[src/rtl/lsu_mem_stage.sv]
// Load/store unit for the execute->memory path.
//
// The ALU result is used as the effective byte address. The unit drives a word-wide
// data-memory port with byte enables and a request/acknowledge handshake. Load data
// comes back aligned and sign- or zero-extended, and stall stays high while an op is
// in flight.
//
// Ports:
//   clk, reset_n        core clock (rising edge) and asynchronous active-low reset
//   req_valid/req_ready op handshake; req_ready is high only in IDLE
//   op                  [3]=store, [2]=unsigned load, [1:0]=size (byte/half/word/invalid)
//   addr, wdata         effective byte address and store data (value in the low bits)
//   mem_req/mem_ack     memory handshake; mem_req is held until mem_ack
//   mem_we, mem_addr    write enable and word-aligned address
//   mem_be, mem_wdata   little-endian byte enables and lane-replicated store data
//   mem_rdata           read word, valid together with mem_ack
//   rd_valid, rdata     one-cycle writeback pulse; rdata holds until the next load
//   stall               high whenever the FSM is not in IDLE
//   misalign            one-cycle exception pulse (only with LSU_MISALIGN_EXC_EN)
//
// Optional feature, macro LSU_MISALIGN_EXC_EN:
//   Defined:   a misaligned op is accepted, issues no memory request and pulses
//              misalign for one cycle.
//   Undefined: the offending low address bits are cleared and the access proceeds.
module lsu_mem_stage #(
  parameter int unsigned ADDR_W = 32,
  parameter int unsigned DATA_W = 32
) (
  input  logic              clk,
  input  logic              reset_n,
  input  logic              req_valid,
  output logic              req_ready,
  input  logic [3:0]        op,
  input  logic [ADDR_W-1:0] addr,
  input  logic [DATA_W-1:0] wdata,
  output logic              mem_req,
  output logic              mem_we,
  output logic [ADDR_W-1:0] mem_addr,
  output logic [3:0]        mem_be,
  output logic [DATA_W-1:0] mem_wdata,
  input  logic              mem_ack,
  input  logic [DATA_W-1:0] mem_rdata,
  output logic              rd_valid,
  output logic [DATA_W-1:0] rdata,
  output logic              stall
`ifdef LSU_MISALIGN_EXC_EN
  ,
  output logic              misalign
`endif
);

`ifdef LSU_MISALIGN_EXC_EN
  localparam bit MisalExc = 1'b1;
`else
  localparam bit MisalExc = 1'b0;
`endif

  typedef enum logic [1:0] {StIdle, StAccess, StDone} state_e;

  state_e state_q, state_d;

  logic              we_q, uns_q, miss_q;
  logic [1:0]        size_q, lane_q;
  logic [3:0]        be_q;
  logic [ADDR_W-1:0] addr_q;
  logic [DATA_W-1:0] wdata_q, rdata_q;

  // Decode of the incoming op, used only on the accept cycle
  logic              accept, misal_in;
  logic [1:0]        size_in, lane_in;
  logic [3:0]        be_in;
  logic [DATA_W-1:0] wdata_in;

  always_comb begin
    size_in  = op[1:0];
    accept   = req_valid && (state_q == StIdle) && (size_in != 2'b11);
    misal_in = ((size_in == 2'b01) && addr[0]) ||
               ((size_in == 2'b10) && (addr[1:0] != 2'b00));
    // Misaligned offsets are rounded down to the natural boundary of the access
    case (size_in)
      2'b01:   lane_in = {addr[1], 1'b0};
      2'b10:   lane_in = 2'b00;
      default: lane_in = addr[1:0];
    endcase
    case (size_in)
      2'b00:   be_in = 4'b0001 << lane_in;
      2'b01:   be_in = lane_in[1] ? 4'b1100 : 4'b0011;
      2'b10:   be_in = 4'b1111;
      default: be_in = 4'b0000;
    endcase
    case (size_in)
      2'b00:   wdata_in = {4{wdata[7:0]}};
      2'b01:   wdata_in = {2{wdata[15:0]}};
      default: wdata_in = wdata;
    endcase
  end

  // Lane selection and extension of the returned word
  logic [DATA_W-1:0] shifted, ext;

  always_comb begin
    shifted = mem_rdata >> {lane_q, 3'b000};
    case (size_q)
      2'b00:   ext = uns_q ? {{(DATA_W-8){1'b0}}, shifted[7:0]}
                           : {{(DATA_W-8){shifted[7]}}, shifted[7:0]};
      2'b01:   ext = uns_q ? {{(DATA_W-16){1'b0}}, shifted[15:0]}
                           : {{(DATA_W-16){shifted[15]}}, shifted[15:0]};
      default: ext = mem_rdata;
    endcase
  end

  always_comb begin
    state_d = state_q;
    unique case (state_q)
      StIdle: begin
        if (accept) begin
          // A misaligned op with the exception enabled skips memory and reports in DONE
          state_d = (misal_in && MisalExc) ? StDone : StAccess;
        end
      end
      StAccess: begin
        if (mem_ack) state_d = we_q ? StIdle : StDone;
      end
      StDone:   state_d = StIdle;
      default:  state_d = StIdle;
    endcase
  end

  always_ff @(posedge clk or negedge reset_n) begin
    if (!reset_n) begin
      state_q <= StIdle;
      we_q    <= 1'b0;
      uns_q   <= 1'b0;
      miss_q  <= 1'b0;
      size_q  <= 2'b00;
      lane_q  <= 2'b00;
      be_q    <= 4'b0000;
      addr_q  <= '0;
      wdata_q <= '0;
      rdata_q <= '0;
    end else begin
      state_q <= state_d;
      if (accept) begin
        we_q    <= op[3];
        uns_q   <= op[2];
        miss_q  <= misal_in && MisalExc;
        size_q  <= size_in;
        lane_q  <= lane_in;
        be_q    <= be_in;
        addr_q  <= {addr[ADDR_W-1:2], 2'b00};
        wdata_q <= wdata_in;
      end
      if ((state_q == StAccess) && mem_ack && !we_q) rdata_q <= ext;
    end
  end

  logic access;

  always_comb begin
    access    = (state_q == StAccess);
    req_ready = (state_q == StIdle);
    stall     = (state_q != StIdle);
    // Port fields are zero outside ACCESS, so reset drops the request at once
    mem_req   = access;
    mem_we    = access && we_q;
    mem_addr  = access ? addr_q : '0;
    mem_be    = access ? be_q : 4'b0000;
    mem_wdata = access ? wdata_q : '0;
    rd_valid  = (state_q == StDone) && !miss_q;
    rdata     = rdata_q;
  end

`ifdef LSU_MISALIGN_EXC_EN
  assign misalign = (state_q == StDone) && miss_q;
`endif

endmodule

[config.mk]
export PLATFORM = ihp-sg13g2
export DESIGN_NAME = lsu_mem_stage
export DESIGN_NICKNAME = d
export VERILOG_FILES = /design/src/rtl/lsu_mem_stage.sv
export SDC_FILE = /design/constraint.sdc
export NUM_CORES = 1
export LEC_CHECK = 0
export ABC_AREA = 1
export BUFFER_PORTS_ARGS = -buffer_cell sg13g2_buf_2
export CORE_MARGIN = 20
export CORE_UTILIZATION = 52
export CTS_CLUSTER_DIAMETER = 100
export DETAILED_ROUTE_END_ITERATION = 6
export PLACE_DENSITY = 0.91
export SYNTH_ARGS = -nofsm -noshare
export SYNTH_HDL_FRONTEND = slang
export SYNTH_SLANG_ARGS = --single-unit
export TNS_END_PERCENT = 50
[constraint.sdc]
create_clock -name clk -period 1.45 [get_ports clk]
set_clock_uncertainty 0.15 [all_clocks]
set_input_delay 0.29 -clock clk [delete_from_list [all_inputs] [get_ports clk]]
set_output_delay 0.29 -clock clk [all_outputs]
set_load 0.1 [all_outputs]
Word-level counts from Yosys, hierarchy flattened

Index checks and enable logic that the tools add are counted.

Bits in latches: 0
Input bits: 104
Word-level logic and storage cells: 44
Output and inout bits: 105
Flip-flop bits (word level): 106
Bits in read-only memories: 0
Memories kept: 0
Memory bits (writable): 0

Reduce and logical (&&, ||, !) cells: 11
Div/mod/pow operators: 0
Magnitude comparators: 0
Add/sub/neg operators: 0
Shift-type cells: 2
Mux-type cells: 14
Multiply operators: 0
Bitwise gates (word level): 0
Equal/unequal tests: 8

Operator list:

| operator                                                                | number |
|---|---|
| 32-bit 2-to-1 mux                                                       | 4 |
| 32-bit one-hot mux with 2 select lines                                  | 2 |
| 32-bit by 5-bit right shift with 16-bit output                          | 1 |
| 4-bit one-hot mux with 3 select lines                                   | 1 |
| 4-bit 2-to-1 mux                                                        | 2 |
| 2-bit one-hot mux with 2 select lines                                   | 2 |
| 2-bit by 1-bit == test with 1-bit output, second input constant         | 3 |
| 2-bit zero test                                                         | 3 |
| 2-bit 2-to-1 mux                                                        | 3 |
| 1-bit logical AND                                                       | 5 |
| 2-bit == test, second input constant                                    | 2 |
| 2-bit by 1-bit inequality test with 1-bit output, second input constant | 2 |
| 1-bit by 2-bit << shifter with 4-bit output, first input constant       | 1 |
| 2-bit inequality test, second input constant                            | 1 |
| 2-bit AND reduction                                                     | 1 |
| 2-bit nonzero test                                                      | 1 |
| 1-bit zero test                                                         | 1 |

Longest topological paths before layout

Gate-level depths: netlist (run 1).

Depth in word-level cells: 5
Gate-level depth with buffers: 11
Mapped depth without buffers: 8

Worst setup path before layout (run 1)

Ideal clock, no wire load.

Path type: flip-flop to output port
Start: register state_q[1]
End: output mem_wdata[11]
Slack: -0.251 ns
Path buffers: 3
Arrival: 1.261 ns
Stages on the path, launching flop included: 7
Data required time: 1.010 ns
Path through: dfrbpq_1 -> inv_1 -> nand2_1 -> buf_2 -> buf_1 -> buf_1 -> nor2_1

Cells in the longest elaborated chain, start to end: 2

RTL lines:

| what                                     | line | text |
|---|---|---|
| start: declaration                       | 60   | `state_e state_q, state_d;` |
| start signal: assignment                 | 131  | `state_q <= StIdle;` |
| start signal: assignment                 | 142  | `state_q <= state_d;` |
| 2-bit by 1-bit == test with 1-bit output | 160  | `access = (state_q == StAccess);` |
| 32-bit 2-to-1 mux                        | 168  | `mem_wdata = access ? wdata_q : '0;` |
| end: declaration                         | 40   | `output logic [DATA_W-1:0] mem_wdata,` |

Every way passes these cells.

Worst setup path after layout (run 1)

Start: register state_q[1]
End: output mem_addr[30]

Cells in the longest elaborated chain, start to end: 2

RTL lines:

| what                                     | line | text |
|---|---|---|
| 2-bit by 1-bit == test with 1-bit output | 160  |  |
| 32-bit 2-to-1 mux                        | 166  | `mem_addr = access ? addr_q : '0;` |
| end: declaration                         | 38   | `output logic [ADDR_W-1:0] mem_addr,` |

Every way passes these cells.

==> impl_metrics.yaml, run 1 <==
clocking:
  cts_tree: "built"
  cts_sinks: 106
  cts_max_path_buffers: 2
  numCtsBuffers: 17
  cts.htree.levels: 4
  clock_latency_ns: 0.30
  path_clk_slew_ns: 0.03
  cts-root-buf: "buf_8"
drt:
  wire_per_inst_um: 35.6
  wl_mm: 33.7
  ant_nets: 0
  drtIter0Drc: 593
  dr.pass1.iters: 5
  drc: 0
  vias: 6191
  avgViaCountPerCell: 6.53
setup_path:
  cpLargestDelayFamily: "buffers and inverters"
  crit_path_end_kind: "output port"
  critPathMaxFanout: 8
  critPathKind: "flip-flop to output port"
  setup.worst_path.start_class: "flip-flop"
  crit_buf_inv: 4
  r2r_slack_ns: -0.06
  timing.rr.end: "wdata_q[15]"
  r2r_cells: 7
  cpPeakStageDelay_ns: 0.19
  slowest_stage: "dfrbpq_2"
  crit_top_cell: "buf_8"
  critPathArrivalTime_ns: 1.10
  worstPathRequired_ns: 1.01
  cp_cell_sequence: "inv_2, nand2_2, buf_8, buf_8, nor2b_2, buf_16"
  r2r-start: "state_q[1]"
grt:
  first_global_vias: 5852
  grtUsagemetal3_pct: 18.7
  metal4_usage_pct: 1.76
  antenna_found_initial: 0
  grt_max_degree: 17
  grt_pass1_wl_mm: 47.1
  gr-total-overflow: 0
  grt-busiest-layer: "Metal2"
  grt.metal2_usage_pct: 34.1
  grt_util_all_layers_pct: 13.1
finish:
  area_growth_pct: 56.5
  layout_commonest_cell: "buf_2"
  fin_area_um2: 16000
  layout_common_cells: "buf_2 (153), dfrbpq_1 (104), inv_1 (88)"
  n_antenna_cell: 0
  nNetsFinal: 1048
  drive_gt1_share_pct: 38.0
timing:
  slew_headroom_pct: 83.1
  whs_ns: 0.0320
  setup_violations: 72
  fin_crit_sh_pct: 106
  rsz0062_at_grt: "yes"
  min_period_ns: 1.54
  maxSlewViolCount: 0
  tightest_slew_ns: 0.423
  drv_fanout: 1
  hold_viol_final: 0
  finalWorstSetupSlack_ns: -0.0916
  timing.fmax_mhz: 649
floorplanning:
  floorplan.io_pins: 209
  num_rows: 36
  die_height_um: 180
  tap_cells: 0
  start_util_pct: 53.7
  die_x_um: 180
  core_area_um2: 19100
  die_area_um2: 32500
outcome:
  violations: "fanout limit, setup timing"
  status: "finished, violations left"
synthesis:
  ys_types: 23
  netlist_area_um2: 10200
  synth_seq_area_share_pct: 50.7
  synth_seq_cells: 106
  yosys.area.top_type: "dfrbpq_1"
  yosys-top-cells-area: "dfrbpq_1 (51%), mux2_1 (6.6%), nand2_1 (6.2%), o21ai_1 (4.9%), nor2b_1 (4.7%)"
  yosys_warnings: 1
  synth_top_area_share_pct: 50.7
  syn_inst: 660
  avgSynthCellArea_um2: 15.5
power_and_ir_drop:
  total_power_mw: 16.3
  ir_drop_v: 0.0107
  powerDensity_nw_per_um2: 1020
  leakage_nw: 415
flow_run:
  maxCapViolations: 0
place:
  port_buffers: 206
  dp_slack_ns: 0.0388
  hpwl_mm: 23.8
  placed_area_um2: 14600
  place.gp.congestion: 0.635
hold_path:
  min_to: "addr_q[21]"
  min_path_cells: 2
  hp-start: "addr[21]"
  hp-class: "input port to flip-flop"
-- worst register-to-register path, delay by kind of cell (launching register included) --
family,cells,stage delay [ns]
flops,1,0.19
buf+inv,4,0.56
compound gates,1,0.14
simple gates,2,0.33
-- stage by stage --
step	utilization [%]	std cells	setup TNS, ns
global route	84.0	948	-6.66
global placement	76.6	914	0
detailed placement	76.6	914	0
finish	84.0	948	-3.62
CTS	83.1	942	-2.38
floorplan	-	661	-5.80
-- report_power, final --
group	total (mW)	switching (mW)	internal [mW]
logic	7.93	4.85	3.08
registers	5.83	0.414	5.42
clock network	2.58	0.910	1.66
-- cell families (layout without fill, tap and decap cells) --
kind of cell | count (synthesis) | count (layout) | synth area share (%)
buffers and inverters | 129 | 416 | 9.37
other | 1 | 2 | 0.0709
flip-flops | 106 | 106 | 50.7
multiplexers | 37 | 37 | 6.55
AO/OA/AOI/OAI | 119 | 119 | 11.0
AND/OR/NAND/NOR | 268 | 268 | 22.3
-- worst max path at each step --
| stage | end | start | depth (start not counted) |
|---|---|---|---|
| after floorplan | mem_wdata[11] | state_q[1] | 6 |
| after global placement | mem_addr[19] | state_q[1] | 6 |
| after detailed placement | mem_wdata[31] | state_q[1] | 6 |
| after CTS | mem_wdata[31] | state_q[1] | 6 |
| after global routing | mem_wdata[6] | state_q[1] | 6 |
| final | mem_addr[30] | state_q[1] | 6 |
-- layout make-up --
cell class	instances	area, um2
Inverter	90	532
Timing Repair Buffer	303	5180
Sequential cell	106	5200
Tie cell	2	14.5
Clock inverter	6	32.7
Fill cell	549	3040
Clock buffer	17	749
Multi-Input combinational cell	424	4320
-- sequential cells by signal (all words and copies together) (netlist names) --
signal,cells
uns_q,1
size_q,2
state_q,2
rdata,32
wdata_q,32
we_q,1
addr_q,30
be_q,4
lane_q,2
-- per-layer routing --
| layer | routed length [um] | vias up |
|---|---|---|
| Metal1 | - | 2774 |
| Metal2 | 15800 | 2900 |
| Metal3 | 13700 | 507 |
| Metal4 | 4190 | 10 |
| Metal5 | 38 | - |
-- cells in the mapped netlist, drive strengths merged --
cell type / instances
dfrbpq: 106
nand2: 91
inv: 90
nor2b: 74
o21ai: 55
nor2: 47
buf: 39
a21oi: 38
mux2: 37
nand3: 32
a22oi: 26
nand2b: 23
nor3: 1
tielo: 1
-- repair_timing --
action                                 in CTS  in global routing
setup buffers                               5                  6
gates resized for setup                    81                  9
setup endpoints to repair                  68                 75
pin swaps                                   4                  5
hold buffers                                0                  0
endpoints found under the hold margin       0                  0
Note: power is estimated with default switching activity, not from simulation.
==> inputs of run 2 (changes only) <==
--- a/config.mk
+++ b/config.mk
@@ -7,11 +7,13 @@
 export LEC_CHECK = 0
 export ABC_AREA = 1
 export BUFFER_PORTS_ARGS = -buffer_cell sg13g2_buf_2
+export CELL_PAD_IN_SITES_DETAIL_PLACEMENT = 1
+export CELL_PAD_IN_SITES_GLOBAL_PLACEMENT = 1
 export CORE_MARGIN = 20
-export CORE_UTILIZATION = 52
+export CORE_UTILIZATION = 40
 export CTS_CLUSTER_DIAMETER = 100
 export DETAILED_ROUTE_END_ITERATION = 6
-export PLACE_DENSITY = 0.91
+export PLACE_DENSITY = 0.92
 export SYNTH_ARGS = -nofsm -noshare
 export SYNTH_HDL_FRONTEND = slang
 export SYNTH_SLANG_ARGS = --single-unit
==> run 2 against run 1 <==
The flow still finishes with violations (fanout limit, setup timing); non-clock buffer count up 1; register-to-register slack better by 0.02 ns; total power rose by 1.1%; clock power about the same.
==> impl_metrics.yaml, run 2 (synthesis results as in run 1) <==
setup_path:
  crit_path_end_kind: "output port"
  cpLargestDelayFamily: "buffers and inverters"
  timing.rr.end: "wdata_q[23]"
  critPathArrivalTime_ns: 1.12
  critPathKind: "flip-flop to output port"
  r2r-start: "state_q[1]"
  setup.worst_path.start_class: "flip-flop"
  slowest_stage: "dfrbpq_2"
  worstPathRequired_ns: 1.01
  crit_buf_inv: 4
  critPathMaxFanout: 8
  cp_cell_sequence: "inv_2, nand2_2, buf_8, buf_4, nor2_2, buf_16"
  cpPeakStageDelay_ns: 0.18
  r2r_cells: 9
  r2r_slack_ns: -0.04
place:
  hpwl_mm: 28.0
  port_buffers: 206
  place.gp.congestion: 0.600
grt:
  antenna_found_initial: 0
  grt_pass1_wl_mm: 52.3
  first_global_vias: 6159
  gr-total-overflow: 0
  grt_util_all_layers_pct: 12.2
  grt_max_degree: 17
timing:
  tightest_slew_ns: 0.440
  maxSlewViolCount: 0
  whs_ns: 0.0307
  finalSetupTns_ns: -4.38
  drv_fanout: 1
  hold_viol_final: 0
  fin_crit_sh_pct: 107
  timing.fmax_mhz: 643
  finalWorstSetupSlack_ns: -0.105
  slew_headroom_pct: 82.5
  min_period_ns: 1.56
  setup_violations: 66
  rsz0062_at_grt: "yes"
power_and_ir_drop:
  pwr-share-clk_pct: 15.5
  p_sw_share_pct: 38.1
  p_sw_mw: 6.29
  powerDensity_nw_per_um2: 1020
  combPwrFrac_pct: 49.1
  leakage_nw: 634
  ir_drop_v: 0.0142
  internal_power_mw: 10.2
  p_seq_share_pct: 35.5
drt:
  drtIter0Drc: 504
  avgViaCountPerCell: 6.33
  ant_nets: 0
  wire_per_inst_um: 40.6
  vias: 6006
  drc: 0
  dr.pass1.iters: 5
  wl_mm: 38.5
clocking:
  cts_max_path_buffers: 2
  cts_sinks: 106
  cts-root-buf: "buf_8"
  clock_latency_ns: 0.31
  holdBufCountCts: 0
  numCtsBuffers: 17
  cts.htree.levels: 4
  cts_tree: "built"
  path_clk_slew_ns: 0.03
finish:
  nNetsFinal: 1049
  layout_common_cells: "buf_2 (157), dfrbpq_1 (104), inv_1 (86), nand2_1 (86), buf_16 (81)"
  layout_commonest_cell: "buf_2"
  n_antenna_cell: 0
  area_growth_pct: 57.9
  drive_gt1_share_pct: 39.2
  utilization_pct: 65.3
floorplanning:
  die_x_um: 200
  start_util_pct: 41.4
  tap_cells: 0
  floorplan.io_pins: 209
  die_height_um: 200
  num_rows: 41
  core_area_um2: 24800
  die_area_um2: 40000
outcome:
  violations: "fanout limit, setup timing"
  status: "finished, violations left"
hold_path:
  min_path_cells: 3
  hp-class: "input port to flip-flop"
  hp-start: "op[2]"
  min_to: "uns_q"
flow_run:
  maxCapViolations: 0
[run 2: worst max path at each step]
stage	start	endpoint	slack, ns	cells after the start
after floorplan	state_q[1]	mem_wdata[11]	-0.25	6
after global placement	state_q[1]	mem_addr[21]	0.06	6
after detailed placement	op[1]	wdata_q[23]	-0.05	9
after CTS	state_q[1]	mem_addr[8]	-0.12	7
after global routing	state_q[1]	mem_addr[2]	-0.18	7
final	state_q[1]	mem_wdata[22]	-0.11	6
[run 2: final cells by class]
| class | count | area [um2] |
|---|---|---|
| Clock buffer | 17 | 749 |
| Clock inverter | 6 | 32.7 |
| Fill cell | 1470 | 8600 |
| Inverter | 90 | 535 |
| Multi-Input combinational cell | 424 | 4330 |
| Sequential cell | 106 | 5200 |
| Tie cell | 2 | 14.5 |
| Timing Repair Buffer | 304 | 5310 |
[run 2: repair_timing]
item	4_1_cts	5_1_grt
setup endpoints to repair	69	86
pin swaps	4	6
cloned	0	0
hold endpoints to repair	0	0
setup buffers	4	8
resized for setup	80	15
[run 2: worst reg2reg max path, stage delays in order, from the launching register on]
cell	delay, ns
dfrbpq_2	0.18
buf_1	0.07
nor2_2	0.15
nand2_2	0.12
buf_1	0.13
inv_2	0.12
nand2_1	0.12
nand2_1	0.07
o21ai_1	0.10
o21ai_1	0.11
[run 2: power by group through the flow]
stage / Clock [mW] / Combinational [mW] / Sequential, mW
finish: 2.56 / 8.10 / 5.86
global route: 2.71 / 8.38 / 5.93
CTS: 2.57 / 7.95 / 5.84
detailed placement: 0 / 7.58 / 5.85
global placement: 0 / 7.36 / 5.77
floorplan: 0 / 3.29 / 7.16
[run 2: layer usage]
metal | up-vias | GRT usage, % | wire length, um | part of all wire, %
Metal5 | - | 0 | 2 | 0.0052
Metal4 | 4 | 2.80 | 3880 | 10
Metal3 | 365 | 16.2 | 14100 | 37
Metal2 | 2873 | 32.0 | 20500 | 53
Metal1 | 2764 | - | - | -
[run 2: per-stage QoR]
| stage | setup WS [ns] | instance area, um2 | cells | total power [mW] |
|---|---|---|---|---|
| floorplan | -0.251 | 10300 | 661 | 10.5 |
| global placement | 0.0616 | 14800 | 914 | 13.1 |
| detailed placement | -0.0545 | 14800 | 914 | 13.4 |
| CTS | -0.116 | 16000 | 941 | 16.3 |
| global route | -0.182 | 16200 | 949 | 17.0 |
| finish | -0.105 | 16200 | 949 | 16.5 |
==> inputs of run 3 (changes only) <==
--- a/config.mk
+++ b/config.mk
@@ -9,7 +9,7 @@
 export BUFFER_PORTS_ARGS = -buffer_cell sg13g2_buf_2
 export CELL_PAD_IN_SITES_DETAIL_PLACEMENT = 1
 export CELL_PAD_IN_SITES_GLOBAL_PLACEMENT = 1
-export CORE_MARGIN = 20
+export CORE_MARGIN = 22
 export CORE_UTILIZATION = 40
 export CTS_CLUSTER_DIAMETER = 100
 export DETAILED_ROUTE_END_ITERATION = 6
==> run 3 against run 2 <==
The flow still finishes with violations (fanout limit, setup timing); final cell count shrank 0.21%; global-route usage down 0.77 points; total power decreased by 0.19%; design area up 0.99%; first-iteration DRC count is 11% lower; die area rose by 4.0%; via count shrank 2.4%.
==> impl_metrics.yaml, run 3 (synthesis results as in run 1) <==
outcome:
  status: "finished, violations left"
  violations: "fanout limit, setup timing"
clocking:
  numCtsBuffers: 17
  cts_sinks: 106
  cts_max_path_buffers: 2
  path_clk_slew_ns: 0.03
  cts-root-buf: "buf_8"
  cts_tree: "built"
  holdBufCountCts: 0
  cts.htree.levels: 4
  clock_latency_ns: 0.30
finish:
  utilization_pct: 64.4
  layout_common_cells: "buf_2 (154), dfrbpq_1 (104), inv_1 (87)"
  nNetsFinal: 1047
  area_growth_pct: 59.4
  fill_cells: 1534
  drive_gt1_share_pct: 42.3
  n_antenna_cell: 0
  layout_commonest_cell: "buf_2"
  register_area_um2: 5200
  multi_input_area_um2: 4460
timing:
  finalWorstSetupSlack_ns: -0.0801
  slew_headroom_pct: 90.3
  fin_crit_sh_pct: 106
  timing.fmax_mhz: 654
  hold_viol_final: 0
  tightest_slew_ns: 0.242
  setup_violations: 61
  min_period_ns: 1.53
  maxSlewViolCount: 0
  rsz0062_at_grt: "yes"
  drv_fanout: 1
  finalSetupTns_ns: -2.48
drt:
  dr.pass1.iters: 4
  wire_per_inst_um: 38.7
  vias: 5861
  ant_nets: 0
  wl_metal3_mm: 13.7
  avgViaCountPerCell: 6.19
  drt-metal2-wl_mm: 20.3
  drc: 0
  metal4_length_mm: 2.59
  wl_mm: 36.6
  drtIter0Drc: 448
grt:
  grt_max_degree: 17
  antenna_found_initial: 0
  gr-total-overflow: 0
  grt_pass1_wl_mm: 51.5
  first_global_vias: 6008
  grt_util_all_layers_pct: 11.5
floorplanning:
  die_x_um: 204
  die_area_um2: 41600
  die_height_um: 204
  core_area_um2: 25400
  floorplan.io_pins: 209
  start_util_pct: 40.4
  tap_cells: 0
  num_rows: 42
place:
  dp_slack_ns: -0.0257
  port_buffers: 206
  place.gp.congestion: 0.624
  hpwl_mm: 27.3
power_and_ir_drop:
  ir_drop_v: 0.0129
  powerDensity_nw_per_um2: 1010
  leakage_nw: 657
flow_run:
  maxCapViolations: 0
setup_path:
  cp_cell_sequence: "inv_2, nand2_2, buf_8, buf_16, buf_16, nor2b_2, buf_16"
  crit_top_cell: "buf_16"
  crit_path_end_kind: "output port"
  worstPathRequired_ns: 1.01
  critPathMaxFanout: 8
  critPathKind: "flip-flop to output port"
  slowest_stage: "dfrbpq_2"
  setup.worst_path.start_class: "flip-flop"
  cpPeakStageDelay_ns: 0.18
  critPathArrivalTime_ns: 1.09
hold_path:
  hp-class: "input port to flip-flop"
==> run 3: metal layers <==
metal / vias up / global-route usage, % / share of wire [%]
Metal1: 2764 / - / -
Metal2: 2823 / 31.4 / 55
Metal3: 274 / 15.1 / 38
Metal4: 0 / 1.38 / 7.1
Metal5: - / 0 / 0
==> run 3: where the power goes <==
part | internal (mW) | switching [mW]
combinational | 3.15 | 4.94
clock | 1.66 | 0.893
sequential | 5.42 | 0.420
==> run 3: metrics by stage <==
| stage | hold WS (ns) | total power, mW | instance area, um2 | instances |
|---|---|---|---|---|
| floorplan | 0.128 | 10.5 | 10300 | 661 |
| global placement | 0.133 | 13.1 | 14700 | 916 |
| detailed placement | 0.139 | 13.3 | 14700 | 916 |
| CTS | 0.00436 | 16.3 | 16000 | 947 |
| global route | 0.00154 | 17.0 | 16300 | 947 |
| finish | 0.0320 | 16.5 | 16300 | 947 |
==> run 3: repair_timing <==
action / in CTS / in global routing
setup buffers: 8 / 5
resized for setup: 84 / 58
endpoints found under the setup margin: 70 / 117
pin swaps: 6 / 10
==> run 3: worst paths after layout <==
kind | slack, ns | depth (start not counted) | end | from
worst min register to register | 0.15 | 2 | rdata[0] | rdata[0]
min in group asynchronous | 0.21 | 2 | rdata[15] | reset_n
worst max register to register | 0.07 | 6 | wdata_q[20] | state_q[1]
max in group asynchronous | 0.56 | 3 | addr_q[10] | reset_n
worst max-delay path | -0.08 | 7 | mem_addr[25] | state_q[1]
worst min-delay path | 0.03 | 2 | addr_q[17] | addr[17]
==> run 3: worst max-delay path, delay by kind of cell (launching register included) <==
kind          cells  cell delay, ns
buf+inv           5            0.43
simple gates      2            0.17
flops             1            0.18
==> run 3: layout make-up <==
type | count | share of cell area, %
flip-flops and latches | 106 | 31.8
clock buffers | 17 | 4.59
clock inverters | 6 | 0.200
tie cells | 2 | 0.0889
repair buffers | 302 | 32.7
inverters | 90 | 3.29
multi-input cells | 424 | 27.3
